==> config.mk <==
export PLATFORM = ihp-sg13g2
export DESIGN_NAME = count_cycle_param_flat
export DESIGN_NICKNAME = d
export VERILOG_FILES = /design/src/rtl/count_cycle_param_if.sv /design/src/rtl/count_cycle_param.sv /design/src/flat_wrapper.sv
export SDC_FILE = /design/constraint.sdc
export NUM_CORES = 1
export LEC_CHECK = 0
export ABC_AREA = 1
export BUFFER_PORTS_ARGS = -buffer_cell sg13g2_buf_4
export CAP_MARGIN = 20
export CORE_MARGIN = 25
export CORE_UTILIZATION = 45
export CTS_CLUSTER_SIZE = 5
export DETAILED_ROUTE_END_ITERATION = 16
export GPL_TIMING_DRIVEN = 0
export PLACE_DENSITY = 0.72
export SYNTH_ARGS = -nofsm -noshare
export SYNTH_HDL_FRONTEND = slang
export SYNTH_SLANG_ARGS = --single-unit
==> constraint.sdc <==
create_clock -name clk -period 1.4 [get_ports clk]
set_input_delay 0.28 -clock clk [delete_from_list [all_inputs] [get_ports clk]]
set_output_delay 0.28 -clock clk [all_outputs]
set_load 0.03 [all_outputs]
==> src/rtl/count_cycle_param_if.sv <==
// Stream-side bundle for count_cycle_param: input beat handshake, per-frame controls and tagged output.
// frame_cnt is present only when COUNT_CYCLE_FRAME_CNT_EN is defined.
interface count_cycle_param_if #(
   parameter int DATA_WIDTH      = 32,
   parameter int CNT_WIDTH       = 16,
   parameter int FIFO_ADDR_WIDTH = 3
);
   logic                     s_axis_tvalid;
   logic [DATA_WIDTH-1:0]    s_axis_tdata;
   logic                     start_sig;
   logic [CNT_WIDTH-1:0]     cnt_limit;
   logic                     s_axis_tready;
   logic                     m_axis_tvalid;
   logic [DATA_WIDTH-1:0]    m_axis_tdata;
   logic                     m_axis_final_cnt;
   logic                     m_axis_first;
   logic [CNT_WIDTH-1:0]     count;
   logic [FIFO_ADDR_WIDTH:0] fifo_level;
   logic                     m_axis_tready;
`ifdef COUNT_CYCLE_FRAME_CNT_EN
   logic [15:0]              frame_cnt;
`endif

   // Block side: consumes the input beat, produces the tagged output.
   modport slave (
`ifdef COUNT_CYCLE_FRAME_CNT_EN
      output frame_cnt,
`endif
      input  s_axis_tvalid, s_axis_tdata, start_sig, cnt_limit, m_axis_tready,
      output s_axis_tready, m_axis_tvalid, m_axis_tdata, m_axis_final_cnt,
      output m_axis_first, count, fifo_level
   );

   modport master (
`ifdef COUNT_CYCLE_FRAME_CNT_EN
      input  frame_cnt,
`endif
      output s_axis_tvalid, s_axis_tdata, start_sig, cnt_limit, m_axis_tready,
      input  s_axis_tready, m_axis_tvalid, m_axis_tdata, m_axis_final_cnt,
      input  m_axis_first, count, fifo_level
   );
endinterface

==> src/rtl/count_cycle_param.sv <==
// Tags each accepted beat with its index within the frame plus first/final flags and buffers it in a FWFT FIFO.
// Optional macro COUNT_CYCLE_FRAME_CNT_EN adds a 16-bit frame counter carried with every beat.
module count_cycle_param #(
   parameter int DATA_WIDTH      = 32,
   parameter int CNT_WIDTH       = 16,
   parameter int FIFO_ADDR_WIDTH = 3
) (
   input  logic               clk,
   input  logic               async_reset_n,
   count_cycle_param_if.slave io_axis
);
   localparam int DEPTH = 2 ** FIFO_ADDR_WIDTH;
   localparam int LW    = FIFO_ADDR_WIDTH + 1;
   localparam logic [LW:0] READY_MAX = (LW + 1)'(DEPTH - 3);

   typedef struct packed {
      logic [DATA_WIDTH-1:0] data;
      logic [CNT_WIDTH-1:0]  cnt;
      logic                  fin;
      logic                  fst;
`ifdef COUNT_CYCLE_FRAME_CNT_EN
      logic [15:0]           frame;
`endif
   } word_t;

   logic                  r_ready;
   logic                  w_take;
   logic                  r_vld_p0;
   logic [DATA_WIDTH-1:0] r_data_p0;
   logic                  r_start_p0;
   logic [CNT_WIDTH-1:0]  r_lim_p0;
   logic                  r_startup;
   logic                  r_prev_fin;
   logic [CNT_WIDTH-1:0]  r_cnt;
   logic [CNT_WIDTH-1:0]  r_lim;
   logic                  w_zero;
   logic [CNT_WIDTH-1:0]  w_idx;
   logic [CNT_WIDTH-1:0]  w_lim;
   logic                  w_fin;
`ifdef COUNT_CYCLE_FRAME_CNT_EN
   logic [15:0]           r_frame;
   logic                  r_frame_seen;
   logic [15:0]           w_frame;
`endif
   logic                  r_vld_p1;
   word_t                 r_word_p1;
   word_t                 r_mem [0:DEPTH-1];
   logic [LW-1:0]         r_wr_ptr;
   logic [LW-1:0]         r_rd_ptr;
   logic [LW-1:0]         w_level;
   logic [LW:0]           w_pending;
   logic                  w_valid;
   logic                  w_rd;
   word_t                 w_head;

   assign w_take    = io_axis.s_axis_tvalid & r_ready;
   assign w_level   = r_wr_ptr - r_rd_ptr;
   assign w_valid   = (w_level != '0);
   assign w_rd      = w_valid & io_axis.m_axis_tready;
   // Everything already committed: stored words plus both pipeline stages.
   assign w_pending = {1'b0, w_level} + (LW + 1)'(r_vld_p0) + (LW + 1)'(r_vld_p1);

   always_ff @(posedge clk or negedge async_reset_n) begin
      if (!async_reset_n) begin
         r_ready  <= 1'b0;
         r_vld_p0 <= 1'b0;
         r_vld_p1 <= 1'b0;
         r_wr_ptr <= '0;
         r_rd_ptr <= '0;
      end else begin
         r_ready  <= (w_pending <= READY_MAX);
         r_vld_p0 <= w_take;
         r_vld_p1 <= r_vld_p0;
         if (r_vld_p1) r_wr_ptr <= r_wr_ptr + LW'(1);
         if (w_rd)     r_rd_ptr <= r_rd_ptr + LW'(1);
      end
   end

   // Stage p0: capture the accepted beat and its frame controls.
   always_ff @(posedge clk) begin
      if (w_take) begin
         r_data_p0  <= io_axis.s_axis_tdata;
         r_start_p0 <= io_axis.start_sig;
         r_lim_p0   <= io_axis.cnt_limit;
      end
   end

   // Index 0 re-latches the limit, so final is judged against the new limit on that same beat.
   always_comb begin
      w_zero  = r_startup | r_start_p0 | r_prev_fin;
      w_idx   = w_zero ? '0 : r_cnt + CNT_WIDTH'(1);
      w_lim   = w_zero ? r_lim_p0 : r_lim;
      w_fin   = (w_idx == w_lim);
`ifdef COUNT_CYCLE_FRAME_CNT_EN
      w_frame = (w_zero & r_frame_seen) ? r_frame + 16'd1 : r_frame;
`endif
   end

   always_ff @(posedge clk or negedge async_reset_n) begin
      if (!async_reset_n) begin
         r_startup    <= 1'b1;
         r_prev_fin   <= 1'b0;
         r_cnt        <= '0;
         r_lim        <= '0;
`ifdef COUNT_CYCLE_FRAME_CNT_EN
         r_frame      <= '0;
         r_frame_seen <= 1'b0;
`endif
      end else if (r_vld_p0) begin
         r_startup    <= 1'b0;
         r_prev_fin   <= w_fin;
         r_cnt        <= w_idx;
         r_lim        <= w_lim;
`ifdef COUNT_CYCLE_FRAME_CNT_EN
         r_frame      <= w_frame;
         if (w_zero) r_frame_seen <= 1'b1;
`endif
      end
   end

   // Stage p1: tagged word, written into the FIFO on the following edge.
   always_ff @(posedge clk) begin
      if (r_vld_p0) begin
         r_word_p1.data  <= r_data_p0;
         r_word_p1.cnt   <= w_idx;
         r_word_p1.fin   <= w_fin;
         r_word_p1.fst   <= (w_idx == '0);
`ifdef COUNT_CYCLE_FRAME_CNT_EN
         r_word_p1.frame <= w_frame;
`endif
      end
      if (r_vld_p1) r_mem[r_wr_ptr[FIFO_ADDR_WIDTH-1:0]] <= r_word_p1;
   end

   // FIFO head drives the outputs directly; zeroed while empty so reset shows clean metadata.
   assign w_head                   = r_mem[r_rd_ptr[FIFO_ADDR_WIDTH-1:0]];
   assign io_axis.s_axis_tready    = r_ready;
   assign io_axis.m_axis_tvalid    = w_valid;
   assign io_axis.fifo_level       = w_level;
   assign io_axis.m_axis_tdata     = w_valid ? w_head.data : '0;
   assign io_axis.count            = w_valid ? w_head.cnt  : '0;
   assign io_axis.m_axis_final_cnt = w_valid & w_head.fin;
   assign io_axis.m_axis_first     = w_valid & w_head.fst;
`ifdef COUNT_CYCLE_FRAME_CNT_EN
   assign io_axis.frame_cnt        = w_valid ? w_head.frame : '0;
`endif
endmodule

==> src/flat_wrapper.sv <==
// flat-port wrapper written by rule: the top's interface ports become plain ports
module count_cycle_param_flat 
#(
   parameter int DATA_WIDTH      = 32,
   parameter int CNT_WIDTH       = 16,
   parameter int FIFO_ADDR_WIDTH = 3
)
  (clk, async_reset_n, io_axis_s_axis_tvalid, io_axis_s_axis_tdata, io_axis_start_sig, io_axis_cnt_limit, io_axis_m_axis_tready, io_axis_s_axis_tready, io_axis_m_axis_tvalid, io_axis_m_axis_tdata, io_axis_m_axis_final_cnt, io_axis_m_axis_first, io_axis_count, io_axis_fifo_level);
  count_cycle_param_if #(.DATA_WIDTH(DATA_WIDTH), .CNT_WIDTH(CNT_WIDTH), .FIFO_ADDR_WIDTH(FIFO_ADDR_WIDTH)) io_axis_i ();
  input  logic clk;
  input  logic async_reset_n;
  input wire logic [$bits(io_axis_i.s_axis_tvalid)-1:0] io_axis_s_axis_tvalid;
  input wire logic [$bits(io_axis_i.s_axis_tdata)-1:0] io_axis_s_axis_tdata;
  input wire logic [$bits(io_axis_i.start_sig)-1:0] io_axis_start_sig;
  input wire logic [$bits(io_axis_i.cnt_limit)-1:0] io_axis_cnt_limit;
  input wire logic [$bits(io_axis_i.m_axis_tready)-1:0] io_axis_m_axis_tready;
  output wire logic [$bits(io_axis_i.s_axis_tready)-1:0] io_axis_s_axis_tready;
  output wire logic [$bits(io_axis_i.m_axis_tvalid)-1:0] io_axis_m_axis_tvalid;
  output wire logic [$bits(io_axis_i.m_axis_tdata)-1:0] io_axis_m_axis_tdata;
  output wire logic [$bits(io_axis_i.m_axis_final_cnt)-1:0] io_axis_m_axis_final_cnt;
  output wire logic [$bits(io_axis_i.m_axis_first)-1:0] io_axis_m_axis_first;
  output wire logic [$bits(io_axis_i.count)-1:0] io_axis_count;
  output wire logic [$bits(io_axis_i.fifo_level)-1:0] io_axis_fifo_level;
  assign io_axis_i.s_axis_tvalid = io_axis_s_axis_tvalid;
  assign io_axis_i.s_axis_tdata = io_axis_s_axis_tdata;
  assign io_axis_i.start_sig = io_axis_start_sig;
  assign io_axis_i.cnt_limit = io_axis_cnt_limit;
  assign io_axis_i.m_axis_tready = io_axis_m_axis_tready;
  assign io_axis_s_axis_tready = io_axis_i.s_axis_tready;
  assign io_axis_m_axis_tvalid = io_axis_i.m_axis_tvalid;
  assign io_axis_m_axis_tdata = io_axis_i.m_axis_tdata;
  assign io_axis_m_axis_final_cnt = io_axis_i.m_axis_final_cnt;
  assign io_axis_m_axis_first = io_axis_i.m_axis_first;
  assign io_axis_count = io_axis_i.count;
  assign io_axis_fifo_level = io_axis_i.fifo_level;
  count_cycle_param #(.DATA_WIDTH(DATA_WIDTH), .CNT_WIDTH(CNT_WIDTH), .FIFO_ADDR_WIDTH(FIFO_ADDR_WIDTH)) u_core (.clk(clk), .async_reset_n(async_reset_n), .io_axis(io_axis_i));
endmodule
* Word level (Yosys, flattened, before mapping)
Memories as Yosys holds them, arrays and structs flattened. Index checks and enable logic that the tools add are counted.
Storage, ports and cells: register bits 144, latch bits 0, bits in writable memories 400, bits in read-only memories 0, input bits 53, output and inout port bits 56, logic and storage cells 39, memories kept 1
Memory list:
- u_core.r_mem | depth 8, bits a word 50, read ports 1, clocked after Yosys merged registers in 0, write ports 1, RTL line count_cycle_param.sv:47 | word_t r_mem [0:DEPTH-1];
Operators by class: add/sub/neg operators 6, multiply operators 0, divide/modulo/power cells 0, magnitude comparators 1, eq/ne operators 1, shift-type cells 0, multiplexer cells 6, bitwise logic cells 6, reduce and logical (&&, ||, !) cells 2
Operators with widths (number):
- $mux 16 | 3
- $mux 32 | 1
- $add 16x1->16 const B | 1
- $eq 16x16->1 | 1
- $logic_not 16->1 | 1
- $add 4x1->4 const B | 2
- $add 4x1->5 | 1
- $add 5x1->5 | 1
- $le 5x3->1 const B | 1
- $and 1x1->1 | 4
- $reduce_bool 4->1 | 1
- $sub 4x4->4 | 1
- $mux 1 | 2
- $or 1x1->1 | 2

* Depth between registers and ports, before layout
Gate-level depths: netlist (run 1).
word-level depth 4, gate-level depth with buffers 17, gate-level depth less buffers 17

* Worst setup path after synthesis (run 1)
OpenSTA, ideal clock, no wires.
path type flip-flop to output port, start register u_core.r_wr_ptr[1], end output io_axis_count[10], arrival time 1.524 ns, required time 1.120 ns, path slack -0.404 ns, cell stages (with the launch flop) 12, buffers on the path 3, path through dfrbpq_1 -> buf_1 -> xnor2_1 -> inv_1 -> nor2_1 -> a21oi_1 -> xnor2_1 -> nor3_1 -> nand2_1 -> buf_2 -> buf_1 -> and3_1
On the way: word-level cells in the longest chain between the ends 3
RTL lines:
- start: declaration | RTL line count_cycle_param.sv:48 | logic [LW-1:0] r_wr_ptr;
- start signal: assignment | RTL line count_cycle_param.sv:74 | if (r_vld_p1) r_wr_ptr <= r_wr_ptr + LW'(1);
- $sub 4x4->4 | RTL line count_cycle_param.sv:57 | assign w_level = r_wr_ptr - r_rd_ptr;
- net io_axis_fifo_level[2] | RTL line flat_wrapper.sv:23 | output wire logic [$bits(io_axis_i.fifo_level)-1:0] io_axis_fifo_level;
- $reduce_bool 4->1 | RTL line count_cycle_param.sv:58 | assign w_valid = (w_level != '0);
- net io_axis_m_axis_tvalid | RTL line flat_wrapper.sv:18 | output wire logic [$bits(io_axis_i.m_axis_tvalid)-1:0] io_axis_m_axis_tvalid;
- $mux 16 | RTL line count_cycle_param.sv:141 | assign io_axis.count = w_valid ? w_head.cnt : '0;
- end: declaration | RTL line flat_wrapper.sv:22 | output wire logic [$bits(io_axis_i.count)-1:0] io_axis_count;
The timed path passes the listed nets, and every way through them passes these cells.

* Worst setup path after layout (run 1)
start register u_core.r_rd_ptr[1], end output io_axis_m_axis_tdata[22]
On the way: word-level cells in the longest chain between the ends 3, elaborated cells on any way between the ends 4, those cells by class add/sub (1); mux (1); reduce/logical (1); memory (1)
RTL lines:
- start: declaration | RTL line count_cycle_param.sv:49 | logic [LW-1:0] r_rd_ptr;
- start signal: assignment | RTL line count_cycle_param.sv:75 | if (w_rd) r_rd_ptr <= r_rd_ptr + LW'(1);
- $sub 4x4->4 | RTL line count_cycle_param.sv:57
- $reduce_bool 4->1 | RTL line count_cycle_param.sv:58
- $mux 32 * | RTL line count_cycle_param.sv:140 | assign io_axis.m_axis_tdata = w_valid ? w_head.data : '0;
- end: declaration | RTL line flat_wrapper.sv:19 | output wire logic [$bits(io_axis_i.m_axis_tdata)-1:0] io_axis_m_axis_tdata;
Mark *: on every way between the ends. The rest lies on a longest branch, timed or not.

==> results of run 1 <==
## layout make-up
class / instances / area, µm² / area share
inverter: 100 / 597 / 0.00980
timing repair buffer: 402 / 6130 / 0.101
tie: 499 / 3620 / 0.0594
clock inverter: 1 / 5.44 / 0.0000893
buffer: 186 / 1990 / 0.0326
sequential: 544 / 26700 / 0.438
multi-input combinational: 1762 / 16000 / 0.263
clock buffer: 134 / 5890 / 0.0966
## logic make-up (layout without fill, tap and decap cells)
| logic type | after synthesis | after routing |
|---|---|---|
| other cells | 1 | 499 |
| mux | 49 | 49 |
| xor+xnor | 19 | 19 |
| simple gates | 1057 | 1057 |
| compound gates | 637 | 637 |
| buf+inv | 296 | 823 |
| flops | 544 | 544 |
## cells in the mapped netlist
cell and n:
nor3_2 4, buf_16 1, nand2b_1 213, nor3_1 6
a21oi_1 129, nor4_1 1, buf_2 3, nor2b_1 6
o21ai_1 446, nand3_1 193, buf_4 5, nor2b_2 1
dfrbpq_1 544, nand2_1 484, inv_2 4, tiehi 1
nor2_2 3, nand4_1 4, nor2_1 96, buf_8 2
and3_1 40, buf_1 185, mux2_1 49, xnor2_1 14
a22oi_1 39, nand2_2 6, xor2_1 5, a221oi_1 21
a21o_1 2, inv_1 96
## critical path, stage by stage (launching register included)
cell and delay [ps]:
dfrbpq_2 210, xnor2_1 130, inv_2 60, nor2_2 80, a21oi_2 70, nor2b_2 70
a21oi_2 40, xnor2_1 140, nand2_2 70, buf_8 100, inv_8 30, buf_16 80
a221oi_1 250, buf_4 230
## layer usage
layer,up-vias,GRT usage,share of wire
Metal1,10765,-,-
Metal2,10664,0.293,0.43
Metal3,1627,0.203,0.43
Metal4,94,0.0236,0.13
Metal5,-,0.00261,0.0096
## how the worst min path moves through the flow
stage	endpoint	slack, ps	depth (start not counted)
detailed placement	u_core.r_vld_p1$_DFF_PN0_	260	0
global route	u_core.r_data_p0[11]$_DFFE_PP_	30	2
CTS	u_core.r_data_p0[2]$_DFFE_PP_	50	2
global placement	u_core.r_vld_p1$_DFF_PN0_	250	0
finish	u_core.r_data_p0[11]$_DFFE_PP_	120	2
floorplan	u_core.r_vld_p1$_DFF_PN0_	200	0
## where the power goes
group | switching (mW) | internal, mW | total [mW]
clock | 5.68 | 13.4 | 19.0
combinational | 14.9 | 12.2 | 27.1
sequential | 1.63 | 27.6 | 29.3
total | 22.2 | 53.2 | 75.4
## what timing repair did
| action | CTS | global route |
|---|---|---|
| resized for setup | 444 | 141 |
| setup buffers | 74 | 23 |
| pin swaps | 30 | 25 |
| setup endpoints to repair | 514 | 433 |
## flip-flops by register name, indices dropped and copies added (netlist names)
register / count
u_core.r_lim_p0: 16
u_core.r_rd_ptr: 4
u_core.r_cnt: 16
u_core.r_mem: 400
u_core.io_axis.s_axis_tready: 1
u_core.r_startup: 1
u_core.r_wr_ptr: 4
u_core.r_start_p0: 1
u_core.r_prev_fin: 1
u_core.r_vld_p1: 1
u_core.r_lim: 16
u_core.r_vld_p0: 1
u_core.r_word_p1: 50
u_core.r_data_p0: 32
## cells in the final DEF (no fill, tap or decap), drive strengths merged, types with 2 or more instances in the layout
master / n
o21ai: 446
buf: 722
a21o: 2
nand3: 193
xnor2: 14
inv: 101
xor2: 5
nor3: 10
a221oi: 21
tiehi: 499
nand2b: 213
nand2: 490
dfrbpq: 544
nor2b: 7
nand4: 4
a22oi: 39
a21oi: 129
mux2: 49
and3: 40
nor2: 99
## metrics by stage
step,cell area [µm²],hold WS [ps],TNS (ps)
6_report,60900,120,-39030
5_1_grt,60900,33.0,-47460
4_1_cts,60100,46.3,-37710
3_5_place_dp,51600,255,-146530
3_3_place_gp,49900,254,-45400
2_1_floorplan,48300,201,-10580
==> summary.txt, run 1 <==
Outcome: finished with violations
Violations in the final reports: fanout limit, setup timing
Maximum root-to-sink buffer count: 3
Tcrit/Tclk final: 1.57
Net total in the final layout: 3674
Basic-gate share of the synthesized area counting and, or, nand and nor cells: 0.196
Total design power: 75.4 mW
Main combinational cell family by area after synthesis: simple AND/OR/NAND/NOR gates
Total routing usage reported by global routing: 0.128
Detailed-route vias per instance: 6.38
Clock tree root buffer cell: buf_16
Timing-limited maximum frequency: 454 MHz
Maximum level of the CTS H-tree: 4
Final number of hold-violating endpoints: 0
Setup slack after placement: -1210 ps
Global-route wire length before repair: 185000 µm
Maximum number of pins on one net before global-route repair: 17
Syn avg cell area: 17.1 µm²
Total via count in the routed design: 23.2k
Setup crit end: io_axis_m_axis_tdata[22]
Aggregate routed wire length: 135000 µm
Number of I/O port buffers: 108
Diode insertion count for antenna repair: 0
Number of DRC markers in iteration 0: 2227
Startpoint of the most critical hold path: io_axis_s_axis_tdata[11]
Synth Cell Area: 0.0446 mm²
Antenna violations before repair: 0
Kind of start point of the critical path: flip-flop
Data required time at the worst endpoint: 1120 ps
P&R area growth vs syn: 36.6%
Library cell occupying the most area in the post-synthesis netlist: dfrbpq_1
Number of cells traversed by the worst register-to-register path: 18
Final-layout fill cell count: 4653
CTS tree: done
Remaining antenna violation count: 0
Routed length on Metal2: 58600 µm
Element type at the critical path end: output port
Distinct cell type count after synthesis: 30
Synth Warn #: 1
Power per cell area: 1240 mW/mm²
Post-synthesis mux area share: 0.0199
Pins over their fanout limit: 1
Final critical path time including I/O delays and setup: 2200 ps
Largest voltage drop on the vdd net: 49100 µV
Final Setup Violations: 71
Half-perimeter wire length after placement: 98800 µm
Reported max-cap violation count: 0
Arrival @ worst endpoint: 1920 ps
Number of buffers added by the clock tree synthesis step: 126
Proportion of synthesized chip area in sequential cells: 0.597
Start of the worst register-to-register path: u_core.r_startup$_DFFE_PN1P_
Post-synthesis compound-gate area fraction: 0.134
Worst-case clock skew: 13.7 ps
Global placer's final weighted congestion: 0.492
FP Rows: 82
Post-CTS Hold Buffers: 0
Gate count after technology mapping: 2603
Tap cell count: 0
Starting density of the core: 0.458
Placed insts: 3448
Path category of the worst min-delay check: in2reg
Reported leakage power: 2810 nW
Post-route DRC violation count: 0
Chip Height: 365 µm
First-pass detailed-route iteration total: 5
Worst r2r dst: u_core.r_prev_fin$_DFFE_PN0P_
GRT overflow: 0
Filler-free cell count of the finished design: 3628
Layout cell share with drive strength beyond 1: 0.166
Detail Route Metal4 WL: 17300 µm
Metal3 routed WL: 58200 µm
Clock Pin Slew Worst Setup and Hold Paths: 20 ps
Top post-synthesis cells by area: dfrbpq_1, o21ai_1, nand2_1
Final Core Density: 0.625
Full die area: 0.133 mm²
Source of the critical timing path: u_core.r_rd_ptr[1]$_DFFE_PN0P_
Headroom to the max-slew limit: 0.822
RSZ-0062 raised after global routing: yes
Die boundary width: 365 µm
Number of pins exceeding their max-slew limit in the final report: 0
FF-to-FF setup slack: -320 ps
Boundary pin count: 109
Routed WL per cell: 37.3 µm
Category of the critical setup timing path: reg2out
Core outline area: 0.0975 mm²
Clock latency at the later pin of the worst-skew pair: 350 ps
Worst-case setup margin in the final layout: -803 ps
Critical-path maximum fanout: 6
Vias in the first global route: 21.7k
Worst Max-Slew Pin Slew: 445 ps
Share of the synthesized area in the top cell type: 0.597
FF+latch count, synth: 544
Xor/xnor share of the synthesized area: 0.00618
Clock net sink count: 544
No activity file was read; power rests on OpenSTA's default activity.
==> run 2: changes to the inputs <==
Settings changed: ABC_AREA 1 to default.
==> run 2 against run 1 <==
Against the previous run:
- the run still ends with fanout limit, setup timing unresolved
- die area increased by 1.1%
- power decreased by 6.4%
- synthesized cell count decreased by 31%
- via count decreased by 29%
- sequential share of layout area increased by 0.56 points
- first-iteration DRC count decreased by 61%
- critical path depth decreased by 1
- worst hold slack improved by 4.3 ps
- synthesized area increased by 1.3%
- largest cell class unchanged
==> summary.txt, run 2 <==
Outcome: finished with violations
Violations in the final reports: fanout limit, setup timing
Category of the critical setup timing path: reg2out
Most used DFF post-synth: dfrbpq_1
Placed insts: 2563 (-26%)
Number of buffers added by the clock tree synthesis step: 126 (unchanged)
Critical-path maximum fanout: 8 (+2)
Remaining antenna violation count: 0 (unchanged)
Core outline area: 0.0992 mm² (+1.8%)
Maximum root-to-sink buffer count: 3 (unchanged)
Synth Warn #: 1 (unchanged)
Share of the synthesized area in the top cell type: 0.589 (-0.00785)
FF+latch count, synth: 544 (unchanged)
Leading cell type in the layout, fill and taps excluded: dfrbpq_1
Worst path cell trace: buf_8 > nor2b_2 > a21o_1 > o21ai_1 > and3_1 > nor4_2 > buf_4 > buf_16 > buf_16 > buf_16 > a21oi_2 > buf_8
Total routing usage reported by global routing: 0.0911 (-0.0370)
Total design power: 70.6 mW (-6.4%)
Global-route wire length before repair: 139000 µm (-25%)
Distinct cell type count after synthesis: 36 (+20%)
Final number of hold-violating endpoints: 0 (unchanged)
Aggregate routed wire length: 93900 µm (-31%)
Cell mode on critical path: buf_16
Top post-synthesis cells by area: dfrbpq_1, mux2_1, mux4_1
Timing-limited maximum frequency: 477 MHz (+5.0%)
Maximum number of pins on one net before global-route repair: 17 (unchanged)
Most frequent cells after synthesis: dfrbpq_1, mux2_1, buf_1
Element type at the critical path end: output port
First-pass detailed-route iteration total: 5 (unchanged)
Routed WL per cell: 34.1 µm (-8.7%)
Largest voltage drop on the vdd net: 18400 µV (-62%)
Final Setup Violations: 62 (-13%)
Total via count in the routed design: 16.4k (-29%)
Number of DRC markers in iteration 0: 879 (-61%)
Layout cell share with drive strength beyond 1: 0.179 (+0.0130)
Syn avg cell area: 25.2 µm² (+47%)
Multi-input gate area in the final layout: 0.0171 mm² (+6.6%)
FP Rows: 83 (+1.2%)
Post-route DRC violation count: 0 (unchanged)
Worst-case clock skew: 15.6 ps (+1.87 ps)
Maximum cell stage delay along the critical path: 200 ps (-50 ps)
Die boundary width: 367 µm (+0.57%)
Clock net sink count: 544 (unchanged)
Max FFs per register: 400 (unchanged)
Commonest cells after routing, fill and taps aside: dfrbpq_1, tiehi, mux2_1
Boundary pin count: 109 (unchanged)
Half-perimeter wire length after placement: 68400 µm (-31%)
Number of I/O port buffers: 108 (unchanged)
FF-to-FF setup slack: -200 ps (+120 ps)
Full die area: 0.135 mm² (+1.1%)
Clock tree root buffer cell: buf_16
Net total in the final layout: 2804 (-24%)
GRT overflow: 0 (unchanged)
Clock latency at the later pin of the worst-skew pair: 350 ps (about the same)
Filler-free cell count of the finished design: 2756 (-24%)
Power per cell area: 1170 mW/mm² (-5.2%)
Reported leakage power: 2990 nW (+6.7%)
Area used by sequential logic in the layout: 0.0267 mm² (unchanged)
Final critical path time including I/O delays and setup: 2100 ps (-105 ps)
Antenna violations before repair: 0 (unchanged)
Detailed-route vias per instance: 5.93 (-7.0%)
Data required time at the worst endpoint: 1120 ps (about the same)
Arrival @ worst endpoint: 1820 ps (-100 ps)
Headroom to the max-slew limit: 0.809 (-0.0132)
Max stage delay cell, worst path: and3_1
Clock Pin Slew Worst Setup and Hold Paths: 20 ps (about the same)
RSZ-0062 raised after global routing: yes
Pins over their fanout limit: 1 (unchanged)
Most used standard cell by instance count after synthesis: dfrbpq_1
Synth Cell Area: 0.0452 mm² (+1.3%)
Maximum level of the CTS H-tree: 4 (unchanged)
Global placer's final weighted congestion: 0.482 (-2.0%)
Worst Max-Slew Pin Slew: 478 ps (+33.0 ps)
Reported max-cap violation count: 0 (unchanged)
Tap cell count: 0 (unchanged)
Number of pins exceeding their max-slew limit in the final report: 0 (unchanged)
CTS tree: done
Final-layout fill cell count: 4529 (-2.7%)
Gate count after technology mapping: 1796 (-31%)
Vias in the first global route: 17.5k (-19%)
Proportion of synthesized chip area in sequential cells: 0.589 (-0.00785)
Chip Height: 367 µm (+0.57%)
Path category of the worst min-delay check: in2reg
Library cell occupying the most area in the post-synthesis netlist: dfrbpq_1
P&R area growth vs syn: 33.1%
Starting density of the core: 0.456 (-0.00228)
Kind of start point of the critical path: flip-flop
Tcrit/Tclk final: 1.50 (-0.0748)
Worst-case setup margin in the final layout: -698 ps (+105 ps)
-- run 2: changes by cell type in the layout (fill, tap and decap cells not counted), moves of 55 or more --
cell	previous run	this run
a21oi_1	124	12
inv_1	86	31
mux2_1	49	491
mux4_1	0	100
nand2_1	471	139
nand2b_1	210	14
nand3_1	193	15
nor2_1	88	24
o21ai_1	446	54
-- run 2: repair_timing --
action	4_1_cts	5_1_grt
gates resized for setup	285	68
setup buffers	53	25
cloned	0	0
hold buffers	0	0
pin swaps	27	25
setup endpoints to repair	509	339
-- run 2: cell type report --
cell class | count | area share
Multi-Input combinational cell | 1023 | 0.284
Buffer | 179 | 0.0283
Inverter | 32 | 0.00314
Antenna cell | 3 | 0.000271
Clock inverter | 1 | 0.0000905
Clock buffer | 129 | 0.0973
Sequential cell | 544 | 0.443
Timing Repair Buffer | 346 | 0.0833
Tie cell | 499 | 0.0602
-- run 2: worst max-delay path: cells and delay by family (launching register included) --
kind,cells,cell delay (ps)
flip-flops,1,170
buffers and inverters,6,540
AO/OA/AOI/OAI,3,410
AND/OR/NAND/NOR,3,350
-- run 2: through the flow --
| stage | hold WS, ps | area [µm²] | util | setup TNS [ps] | setup WS, ps |
|---|---|---|---|---|---|
| 6_report | 124 | 60200 | 0.606 | -34670 | -698 |
| 5_1_grt | 49.4 | 60100 | 0.606 | -42720 | -844 |
| 4_1_cts | 54.7 | 59700 | 0.601 | -36930 | -746 |
| 3_5_place_dp | 241 | 51900 | 0.523 | -185140 | -1190 |
| 3_3_place_gp | 248 | 50700 | 0.511 | -60340 | -583 |
| 2_1_floorplan | 191 | 49200 | - | -6760 | -133 |
-- run 2: logic make-up after synthesis --
family	share of synthesized area
xor+xnor	0.0128
buf+inv	0.0401
compound gates	0.0289
simple gates	0.0472
other cells	0.000161
flops	0.589
mux	0.281
-- run 2: per-layer routing --
layer	track usage	wire length, µm	vias to the layer above
Metal1	-	-	8376
Metal3	0.144	40700	320
Metal2	0.227	51200	7656
Metal5	0	24	-
Metal4	0.00114	2050	4
-- run 2: worst paths after layout --
path	from	end	cells after the start
max	u_core.r_rd_ptr[0]$_DFFE_PN0P_	io_axis_m_axis_tdata[31]	12
min	io_axis_cnt_limit[9]	u_core.r_lim_p0[9]$_DFFE_PP_	2
max reg2reg	u_core.r_rd_ptr[0]$_DFFE_PN0P_	u_core.r_rd_ptr[1]$_DFFE_PN0P_	12
min reg2reg	u_core.r_vld_p0$_DFF_PN0_	u_core.r_vld_p1$_DFF_PN0_	0
max in group asynchronous	async_reset_n	u_core.r_lim[3]$_DFFE_PN0P_	5
min in group asynchronous	async_reset_n	u_core.r_startup$_DFFE_PN1P_	2
-- run 2: report_power, final --
group | internal, mW | switching, mW
combinational | 12.2 | 9.35
sequential | 28.4 | 1.87
clock | 13.3 | 5.44
total | 53.9 | 16.7
